`config.mk`:
```
export PLATFORM = ihp-sg13g2
export DESIGN_NAME = midi_msg_sequencer
export DESIGN_NICKNAME = d
export VERILOG_FILES = /design/src/rtl/midi_pkg.sv /design/src/rtl/midi_timeout_timer.sv /design/src/rtl/midi_msg_sequencer.sv
export SDC_FILE = /design/constraint.sdc
export NUM_CORES = 1
export LEC_CHECK = 0
export ABC_AREA = 1
export BUFFER_PORTS_ARGS = -buffer_cell sg13g2_buf_4
export CAP_MARGIN = 20
export CORE_MARGIN = 22
export CORE_UTILIZATION = 40
export DETAILED_ROUTE_END_ITERATION = 8
export PLACE_DENSITY = 0.63
export SYNTH_ARGS = -nofsm -noshare
export SYNTH_HDL_FRONTEND = slang
export SYNTH_SLANG_ARGS = --single-unit
```
`constraint.sdc`:
```
create_clock -name gClock -period 1.52 [get_ports gClock]
set_clock_uncertainty 0.1 [all_clocks]
set_input_delay 0.228 -clock gClock [delete_from_list [all_inputs] [get_ports gClock]]
set_output_delay 0.228 -clock gClock [all_outputs]
set_load 0.01 [all_outputs]
```
`src/rtl/midi_pkg.sv`:
```
// Shared types and constants for the MIDI message sequencer.
// State encoding, byte-class decode and status nibble constants.
package midi_pkg;

    typedef enum logic [1:0] {
        IDLE,
        DATA1,
        DATA2,
        HOLD
    } seqState_t;

    typedef enum logic [2:0] {
        BC_DATA,
        BC_NOTE,
        BC_OTHER,
        BC_SYS,
        BC_RT
    } byteClass_t;

    localparam logic [3:0] NOTE_OFF_NIB = 4'h8;
    localparam logic [3:0] NOTE_ON_NIB  = 4'h9;
    localparam logic [7:0] SYS_BASE     = 8'hF0;
    localparam logic [7:0] RT_BASE      = 8'hF8;

    function automatic byteClass_t classifyByte(input logic [7:0] b);
        byteClass_t c;
        if (b >= RT_BASE)
            c = BC_RT;
        else if (b >= SYS_BASE)
            c = BC_SYS;
        else if (!b[7])
            c = BC_DATA;
        else if (b[7:4] == NOTE_OFF_NIB || b[7:4] == NOTE_ON_NIB)
            c = BC_NOTE;
        else
            c = BC_OTHER;
        return c;
    endfunction

endpackage

```
`src/rtl/midi_timeout_timer.sv`:
```
// Clear/enable counter that saturates at pLimit and flags expiry while enabled.
module midi_timeout_timer #(
    parameter int unsigned pWidth = 16,
    parameter int unsigned pLimit = 50000
) (
    input  logic gClock,
    input  logic gReset,
    input  logic iClear,
    input  logic iEnable,
    output logic oExpired
);

    localparam logic [pWidth-1:0] cLimit = pWidth'(pLimit);

    logic [pWidth-1:0] count;

    always_ff @(posedge gClock) begin
        if (!gReset || iClear)
            count <= '0;
        else if (iEnable && count != cLimit)
            count <= count + 1'b1;
    end

    assign oExpired = iEnable && (count == cLimit);

endmodule

```
`src/rtl/midi_msg_sequencer.sv`:
```
// Pops bytes from the UART FIFO, assembles Note-On/Off messages with running status,
// filters by channel and hands them downstream. Option: NOTE_ON_ZERO_AS_OFF_EN.
module midi_msg_sequencer
    import midi_pkg::*;
#(
    parameter int unsigned pTimeoutCycles = 50000,
    parameter int unsigned pTimerWidth    = 16
) (
    input  logic        gClock,
    input  logic        gReset,
    input  logic [7:0]  iByte,
    input  logic        iByteValid,
    output logic        oByteRead,
    input  logic [15:0] iChannelMask,
    output logic [7:0]  oStatus,
    output logic [7:0]  oNote,
    output logic [7:0]  oVelocity,
    output logic        oMsgValid,
    input  logic        iMsgReady,
    output logic        oTimeout
);

    seqState_t  state;
    seqState_t  nextState;
    byteClass_t byteClass;

    logic       readPrev;
    logic [7:0] runStatus;
    logic       runNote;
    logic [7:0] noteReg;
    logic [7:0] outStatus;
    logic       timeoutPulse;
    logic       maskHit;
    logic       timerClear;
    logic       timerEnable;
    logic       expired;

    assign byteClass = classifyByte(iByte);
    assign maskHit   = iChannelMask[runStatus[3:0]];

    always_ff @(posedge gClock) begin
        if (!gReset)
            state <= IDLE;
        else
            state <= nextState;
    end

    // A pop always wins over a simultaneous expiry; the timer enable is gated by it too.
    always_comb begin
        nextState = state;
        if (state == HOLD) begin
            if (iMsgReady)
                nextState = IDLE;
        end else if (oByteRead) begin
            unique case (byteClass)
                BC_RT:            nextState = state;
                BC_SYS, BC_OTHER: nextState = IDLE;
                BC_NOTE:          nextState = DATA1;
                BC_DATA: begin
                    unique case (state)
                        IDLE:    if (runNote) nextState = DATA2;
                        DATA1:   nextState = DATA2;
                        DATA2:   nextState = maskHit ? HOLD : IDLE;
                        default: nextState = state;
                    endcase
                end
                default:          nextState = state;
            endcase
        end else if (expired) begin
            nextState = IDLE;
        end
    end

    always_comb begin
        oByteRead = gReset && iByteValid && (state != HOLD) && !readPrev;
        oMsgValid = (state == HOLD);
    end

    always_comb begin
        outStatus = runStatus;
`ifdef NOTE_ON_ZERO_AS_OFF_EN
        if (runStatus[7:4] == NOTE_ON_NIB && iByte == 8'h00)
            outStatus = {NOTE_OFF_NIB, runStatus[3:0]};
`endif
    end

    assign timerClear  = (state == IDLE) || (state == HOLD) || (oByteRead && byteClass != BC_RT);
    assign timerEnable = ((state == DATA1) || (state == DATA2)) && !oByteRead;

    midi_timeout_timer #(
        .pWidth (pTimerWidth),
        .pLimit (pTimeoutCycles)
    ) timeoutTimer (
        .gClock   (gClock),
        .gReset   (gReset),
        .iClear   (timerClear),
        .iEnable  (timerEnable),
        .oExpired (expired)
    );

    always_ff @(posedge gClock) begin
        if (!gReset) begin
            readPrev     <= 1'b0;
            timeoutPulse <= 1'b0;
            runStatus    <= '0;
            runNote      <= 1'b0;
            noteReg      <= '0;
            oStatus      <= '0;
            oNote        <= '0;
            oVelocity    <= '0;
        end else begin
            readPrev     <= oByteRead;
            timeoutPulse <= expired;
            if (oByteRead) begin
                unique case (byteClass)
                    BC_SYS: runNote <= 1'b0;
                    BC_NOTE: begin
                        runStatus <= iByte;
                        runNote   <= 1'b1;
                    end
                    BC_OTHER: begin
                        runStatus <= iByte;
                        runNote   <= 1'b0;
                    end
                    BC_DATA: begin
                        if ((state == IDLE && runNote) || state == DATA1)
                            noteReg <= iByte;
                        if (state == DATA2 && maskHit) begin
                            oStatus   <= outStatus;
                            oNote     <= noteReg;
                            oVelocity <= iByte;
                        end
                    end
                    default: ;
                endcase
            end
        end
    end

    assign oTimeout = timeoutPulse;

endmodule

```
Word level (Yosys, flattened, before mapping):

Index checks and enable logic that the tools add are counted.

* mux-type cells: 15
* order comparisons: 3
* add/subtract/negate cells: 1
* reductions and logical operators: 29
* eq/ne operators: 16

Operators by type and width (number)
* 2-bit 2-to-1 mux: 9
* 16-bit by 1-bit adder with 16-bit output (second input constant): 1
* 16-bit == test (second input constant): 1
* 8-bit greater-or-equal comparator (second input constant): 2
* 16-bit != test (second input constant): 1
* 2-bit one-hot mux with 3 select lines: 2
* 1-bit logical AND: 9
* 4-bit == test (second input constant): 2
* 3-bit by 2-bit == test with 1-bit output (second input constant): 2
* 1-bit logical OR: 6
* 6-bit != test (second input constant): 1
* 3-bit AND reduction: 2
* 4-bit by 5-bit less-than comparator with 1-bit output (second input constant): 1
* 5-bit by 2-bit != test with 1-bit output (second input constant): 1
* 5-bit != test (second input constant): 1
* 5-bit AND reduction: 1
* 1-bit binary-select mux with 4-bit select: 1
* 2-bit == test (second input constant): 2
* 2-bit AND reduction: 2
* 2-bit OR reduction: 2
* 3-bit by 1-bit == test with 1-bit output (second input constant): 1
* 1-bit logical NOT: 3
* 3-bit logical NOT: 1
* 3-bit 2-to-1 mux: 1
* 9 further kinds: 9

* bits of input ports: 28
* flip-flop bits (word level): 61
* output and inout port bits: 27
* logic and storage cells: 74

Longest topological paths before layout:

* depth in word-level cells: 11
* depth in mapped cells: 12
* mapped depth without buffers: 12

Hierarchy:

From an unflattened synthesis, not the netlist that was laid out.

* cell total of the unflattened synthesis: 398
* area total of the unflattened synthesis: 5866.0 sq um

Modules (own cells, without submodules)
* midi_msg_sequencer: times used 1, cells each 291, sequential area each 2204.5 sq um, area each 4225.7 sq um
* midi_timeout_timer: times used 1, cells each 107, sequential area each 783.8 sq um, area each 1640.2 sq um

Worst setup path before layout:

OpenSTA, ideal clock, no wires.

* path kind: input-to-reg
* start point: input gReset
* end point: register oNote[2]
* stages: 12
* slack: 0.155 ns
* buffers on the path: 2
* required time: 1.289 ns
* setup time: 0.131 ns
* data arrival time: 1.134 ns
* path through: buf_8 inv_4 nor3_2 nand2_2 nor2_2 and2_1 nand2_2 nor2_2 inv_4 buf_8 nor2_2 nor3_2

* word-level cells in the longest chain between the ends: 4

Ends and longest elaborated chain
* start, declared: line midi_msg_sequencer.sv:10 `input logic gReset,`
* 1-bit logical AND (3 in a row): line midi_msg_sequencer.sv:75 `oByteRead = gReset && iByteValid && (state != HOLD) && !readPrev;`
* 3-bit AND reduction (no source line)
* end signal, assigned: line midi_msg_sequencer.sv:130 `oNote <= noteReg;`
* end, declared: line midi_msg_sequencer.sv:16 `output logic [7:0] oNote,`

Several ways; a longest one is shown, not always the timed one.
A chain may end at the register's enable or synchronous reset.

Final worst setup path:

* start point: register runStatus[2], in the netlist outStatus[2]
* end point: register oNote[1]

* word-level cells in the longest chain between the ends: 4

Ends and longest elaborated chain
* start, declared: line midi_msg_sequencer.sv:28 `logic [7:0] runStatus;`
* start signal, assigned: line midi_msg_sequencer.sv:118 `runStatus <= iByte;`
* start signal, assigned: line midi_msg_sequencer.sv:122 `runStatus <= iByte;`
* 1-bit binary-select mux with 4-bit select: line midi_msg_sequencer.sv:39 `assign maskHit = iChannelMask[runStatus[3:0]];`
* 1-bit 2-to-1 mux (not written as such): line midi_msg_sequencer.sv:39
* 1-bit logical AND: line midi_msg_sequencer.sv:128 `if (state == DATA2 && maskHit) begin`
* 3-bit AND reduction (no source line)

Every way passes these cells. The select of a mux whose other input is x is not followed.

==> flow_metrics.py <==
metrics = {
    "synth": {
        "synthMuxAreaShare_pct": 0,
        "ys_top_cells_by_area": "sg13g2_dfrbpq_1, sg13g2_nor2_1, sg13g2_nor3_2, sg13g2_a21oi_1, sg13g2_inv_1",
        "synth.distinct_cells": 29,
        "synth_top_cell_area_share_pct": 51.6,
        "synth_comb_area_leader": "simple AND/OR/NAND/NOR gates",
        "synthSimpleGateAreaFrac_pct": 28.8,
        "synth_compound_gate_area_share_pct": 9.90,
        "netlist.top_cell.by_area": "sg13g2_dfrbpq_1",
        "ys_warn_count": 1,
        "synthCells": 371,
        "yosys_register_bits": 61,
        "synth_sequential_area_ratio_pct": 51.6,
        "synth-xor-area-share_pct": 0.752,
        "mapped_cell_area_um2": 5790,
        "postSynthAreaPerCell_um2": 15.6,
    },
    "drt": {
        "route.metal3.wl_mm": 5.00,
        "drt_first_iter_violations": 147,
        "wl_metal4_um": 160,
        "via_per_inst": 5.09,
        "route.detailed.wl_per_inst_um": 20.5,
        "post-route-drc-count": 0,
        "route.layer.metal2.wl_mm": 5.91,
        "routed_wl_mm": 11.1,
        "final_antenna_net_count": 0,
        "detailroute.via_count": 2749,
        "drt-pass1-iter-count": 4,
    },
    "layout": {
        "fillerInstances": 798,
        "post_route_cells_drive_above_1_share_pct": 26.7,
        "antenna_cells_inserted": 0,
        "final_util_pct": 55.8,
        "num-nets-final": 567,
        "final_cells": 540,
        "syn_to_final_growth_pct": 35.3,
        "sequential_cell_area_um2": 2990,
        "multi_input_area_um2": 2320,
    },
    "power": {
        "intPower_w": 0.00307,
        "power_switching_share_pct": 15.3,
        "logic_pwr_share_pct": 4.7,
        "p_per_area_nw_per_um2": 462,
        "total_switching_power_w": 0.000553,
        "p_clk_share_pct": 34.6,
        "peakVddDrop_mv": 7.94,
        "total_leakage_power_nw": 434,
        "part_of_the_total_power_dissipated_in_sequential_elements_pct": 60.8,
    },
    "timing": {
        "drv_fanout": 1,
        "fin_tns_setup_ns": 0,
        "setup_viol": 0,
        "slew_violations": 0,
        "worstMarginPinSlew_ns": 0.245,
        "timing.max_slew.rel_slack_pct": 90.2,
        "hold_viol": 0,
        "layout_worst_path_cycle_share_pct": 92.4,
        "postLayoutSetupSlackWorst_ns": 0.116,
        "layout_min_cycle_time_ns": 1.40,
        "fmax_mhz": 712,
    },
    "worst_setup_path": {
        "critical_path_class": "register to register",
        "crit_arrival_ns": 1.52,
        "critical_path.endpoint_type": "register",
        "timing.critical_path.required_ns": 1.63,
        "crit_path_max_fanout": 8,
        "critical_path_cell_by_cell": "buf_8 > buf_8 > o21ai_1 > nand3_1 > nand3_1 > nand2_2 > nor2_2 > buf_2 > inv_8 > buf_8 > nor2_2 > nor3_2",
        "timing.critical_path.slowest_stage_cell": "sg13g2_dfrbpq_2",
        "crit_top_cell": "sg13g2_buf_8",
        "cp-start-kind": "register",
        "critical-path-max-stage-delay_ns": 0.21,
    },
    "place": {
        "placement.io_buffers": 54,
        "dp_hpwl_mm": 8.74,
        "preCtsSetupSlack_ns": 0.0235,
        "gp_congestion": 0.515,
        "dp_cells": 507,
    },
    "clocking": {
        "cts.sinks": 61,
        "clkLatencyLatePin_ns": 0.33,
        "cts.path.max_buffers": 2,
        "cts.reportedPaths.clkPinSlew_ns": 0.03,
        "cts_tree": "built",
        "cts_buffers": 17,
        "cts_root_cell": "sg13g2_buf_4",
        "htree_levels": 4,
    },
    "global_route": {
        "grt_pass1_vias": 2888,
        "global_route.overflow_total": 0,
        "maximum_number_of_pins_on_one_net_before_global_route_repair": 17,
        "grt_pass1_wl_mm": 17.3,
        "number_of_antenna_violations_at_the_first_check_in_global_routing": 0,
        "grtUsageTotal_pct": 5.81,
    },
    "floorplanning": {
        "std_cell_rows": 31,
        "tapCellCount": 0,
        "start_util_pct": 41.2,
        "die_x_um": 164,
        "core_area_um2": 14100,
        "die_y_um": 164,
        "floorplan.io_pins": 55,
        "floorplan.die_area_um2": 27000,
    },
    "run_status": {
        "run_status": "finished with violations",
        "violations": "max-fanout violations",
    },
    "min_path": {
        "worst_hold_path_type": "input port to register",
    },
    "job": {
        "max_cap_violations": 0,
    },
}
==> kinds of logic after synthesis <==
kind of cell    count (synthesis)
simple gates                  176
buf+inv                        68
compound gates                 62
flops                          61
xor+xnor                        3
other cells                     1
==> flip-flops by register name, summed over array words and instances, names as in the netlist <==
register	flops
timeoutTimer.count	16
noteReg	8
oNote	8
oStatus	8
oVelocity	8
outStatus	8
state	2
oTimeout	1
readPrev	1
runNote	1
==> metal layers <==
layer   vias to the layer above  share of wire [%]  track usage (%)
Metal5                        -                  0                0
Metal4                        0                1.4                0
Metal3                       38                 45             9.56
Metal2                     1184                 53             14.2
Metal1                     1527                  -                -
==> final timing paths <==
kind                            slack (ns)  cells past startpoint                   endpoint                      start
worst min register to register        0.19                      2    noteReg[7]$_SDFFE_PN0P_    noteReg[7]$_SDFFE_PN0P_
worst max-delay path                  0.12                     12      oNote[1]$_SDFFE_PN0P_  outStatus[2]$_SDFFE_PN0P_
worst min-delay path                  0.02                      3  outStatus[6]$_SDFFE_PN0P_                     gReset
worst max register to register        0.12                     12      oNote[1]$_SDFFE_PN0P_  outStatus[2]$_SDFFE_PN0P_
==> power by group through the flow <==
| stage | Clock (W) | Sequential (W) | Combinational (W) |
|---|---|---|---|
| 2_1_floorplan | 0 | 0.00222 | 0.0000795 |
| 3_3_place_gp | 0 | 0.00222 | 0.000148 |
| 3_5_place_dp | 0 | 0.00222 | 0.000148 |
| 4_1_cts | 0.00128 | 0.00220 | 0.000162 |
| 5_1_grt | 0.00136 | 0.00220 | 0.000189 |
| 6_report | 0.00125 | 0.00220 | 0.000169 |
==> through the flow <==
step | hold slack (ns) | area (um^2) | total power, W
floorplan | 0.165 | 6230 | 0.00230
CTS | 0.00473 | 7670 | 0.00364
detailed placement | 0.186 | 7130 | 0.00237
finish | 0.0185 | 7840 | 0.00362
global placement | 0.184 | 7130 | 0.00237
global route | 0.0118 | 7840 | 0.00374
==> area by class of cell <==
cell class                      instances  area share (%)
Inverter                               54            4.00
Clock inverter                          3           0.208
Tie cell                               61            5.65
Clock buffer                           17            5.00
Timing Repair Buffer                  103            17.4
Multi-Input combinational cell        241            29.5
Sequential cell                        61            38.2
==> timing repair <==
item	in CTS	in global routing
setup buffers	0	6
gates resized for setup	0	23
endpoints found under the hold margin	12	0
endpoints found under the setup margin	0	37
hold buffers	8	0
==> worst max-delay path, delay by kind of cell, from the launching register on <==
kind | cells | cell delay [ns]
and+or+nand+nor | 6 | 0.44
AOI/OAI and AO/OA | 1 | 0.09
buffers and inverters | 5 | 0.44
DFF | 1 | 0.21
==> cell usage in the layout (no fill, tap or decap), types with 3 or more instances in the layout <==
cell	count
sg13g2_buf_4	57
sg13g2_nor2_2	22
sg13g2_dfrbpq_2	3
sg13g2_o21ai_1	24
sg13g2_nand2_1	26
sg13g2_nor3_2	24
sg13g2_buf_2	5
sg13g2_dfrbpq_1	58
sg13g2_tiehi	61
sg13g2_dlygate4sd3_1	8
sg13g2_nand3_1	11
sg13g2_nor3_1	16
sg13g2_nand4_1	7
sg13g2_inv_1	54
sg13g2_a21oi_1	36
sg13g2_buf_8	24
sg13g2_buf_1	26
sg13g2_nor2_1	58
==> synth_stat cells (all sizes together) <==
| master | n |
|---|---|
| nand4 | 7 |
| inv | 54 |
| o21ai | 24 |
| and3 | 1 |
| a21oi | 37 |
| or2 | 1 |
| nor2b | 4 |
| tiehi | 1 |
| dfrbpq | 61 |
| xor2 | 1 |
| nand2 | 28 |
| a221oi | 1 |
| and2 | 2 |
| nor2 | 80 |
| nor4 | 1 |
| nand2b | 1 |
| nor3 | 40 |
| xnor2 | 2 |
| nand3 | 11 |
| buf | 14 |
Note: power is estimated with default switching activity, not from simulation.
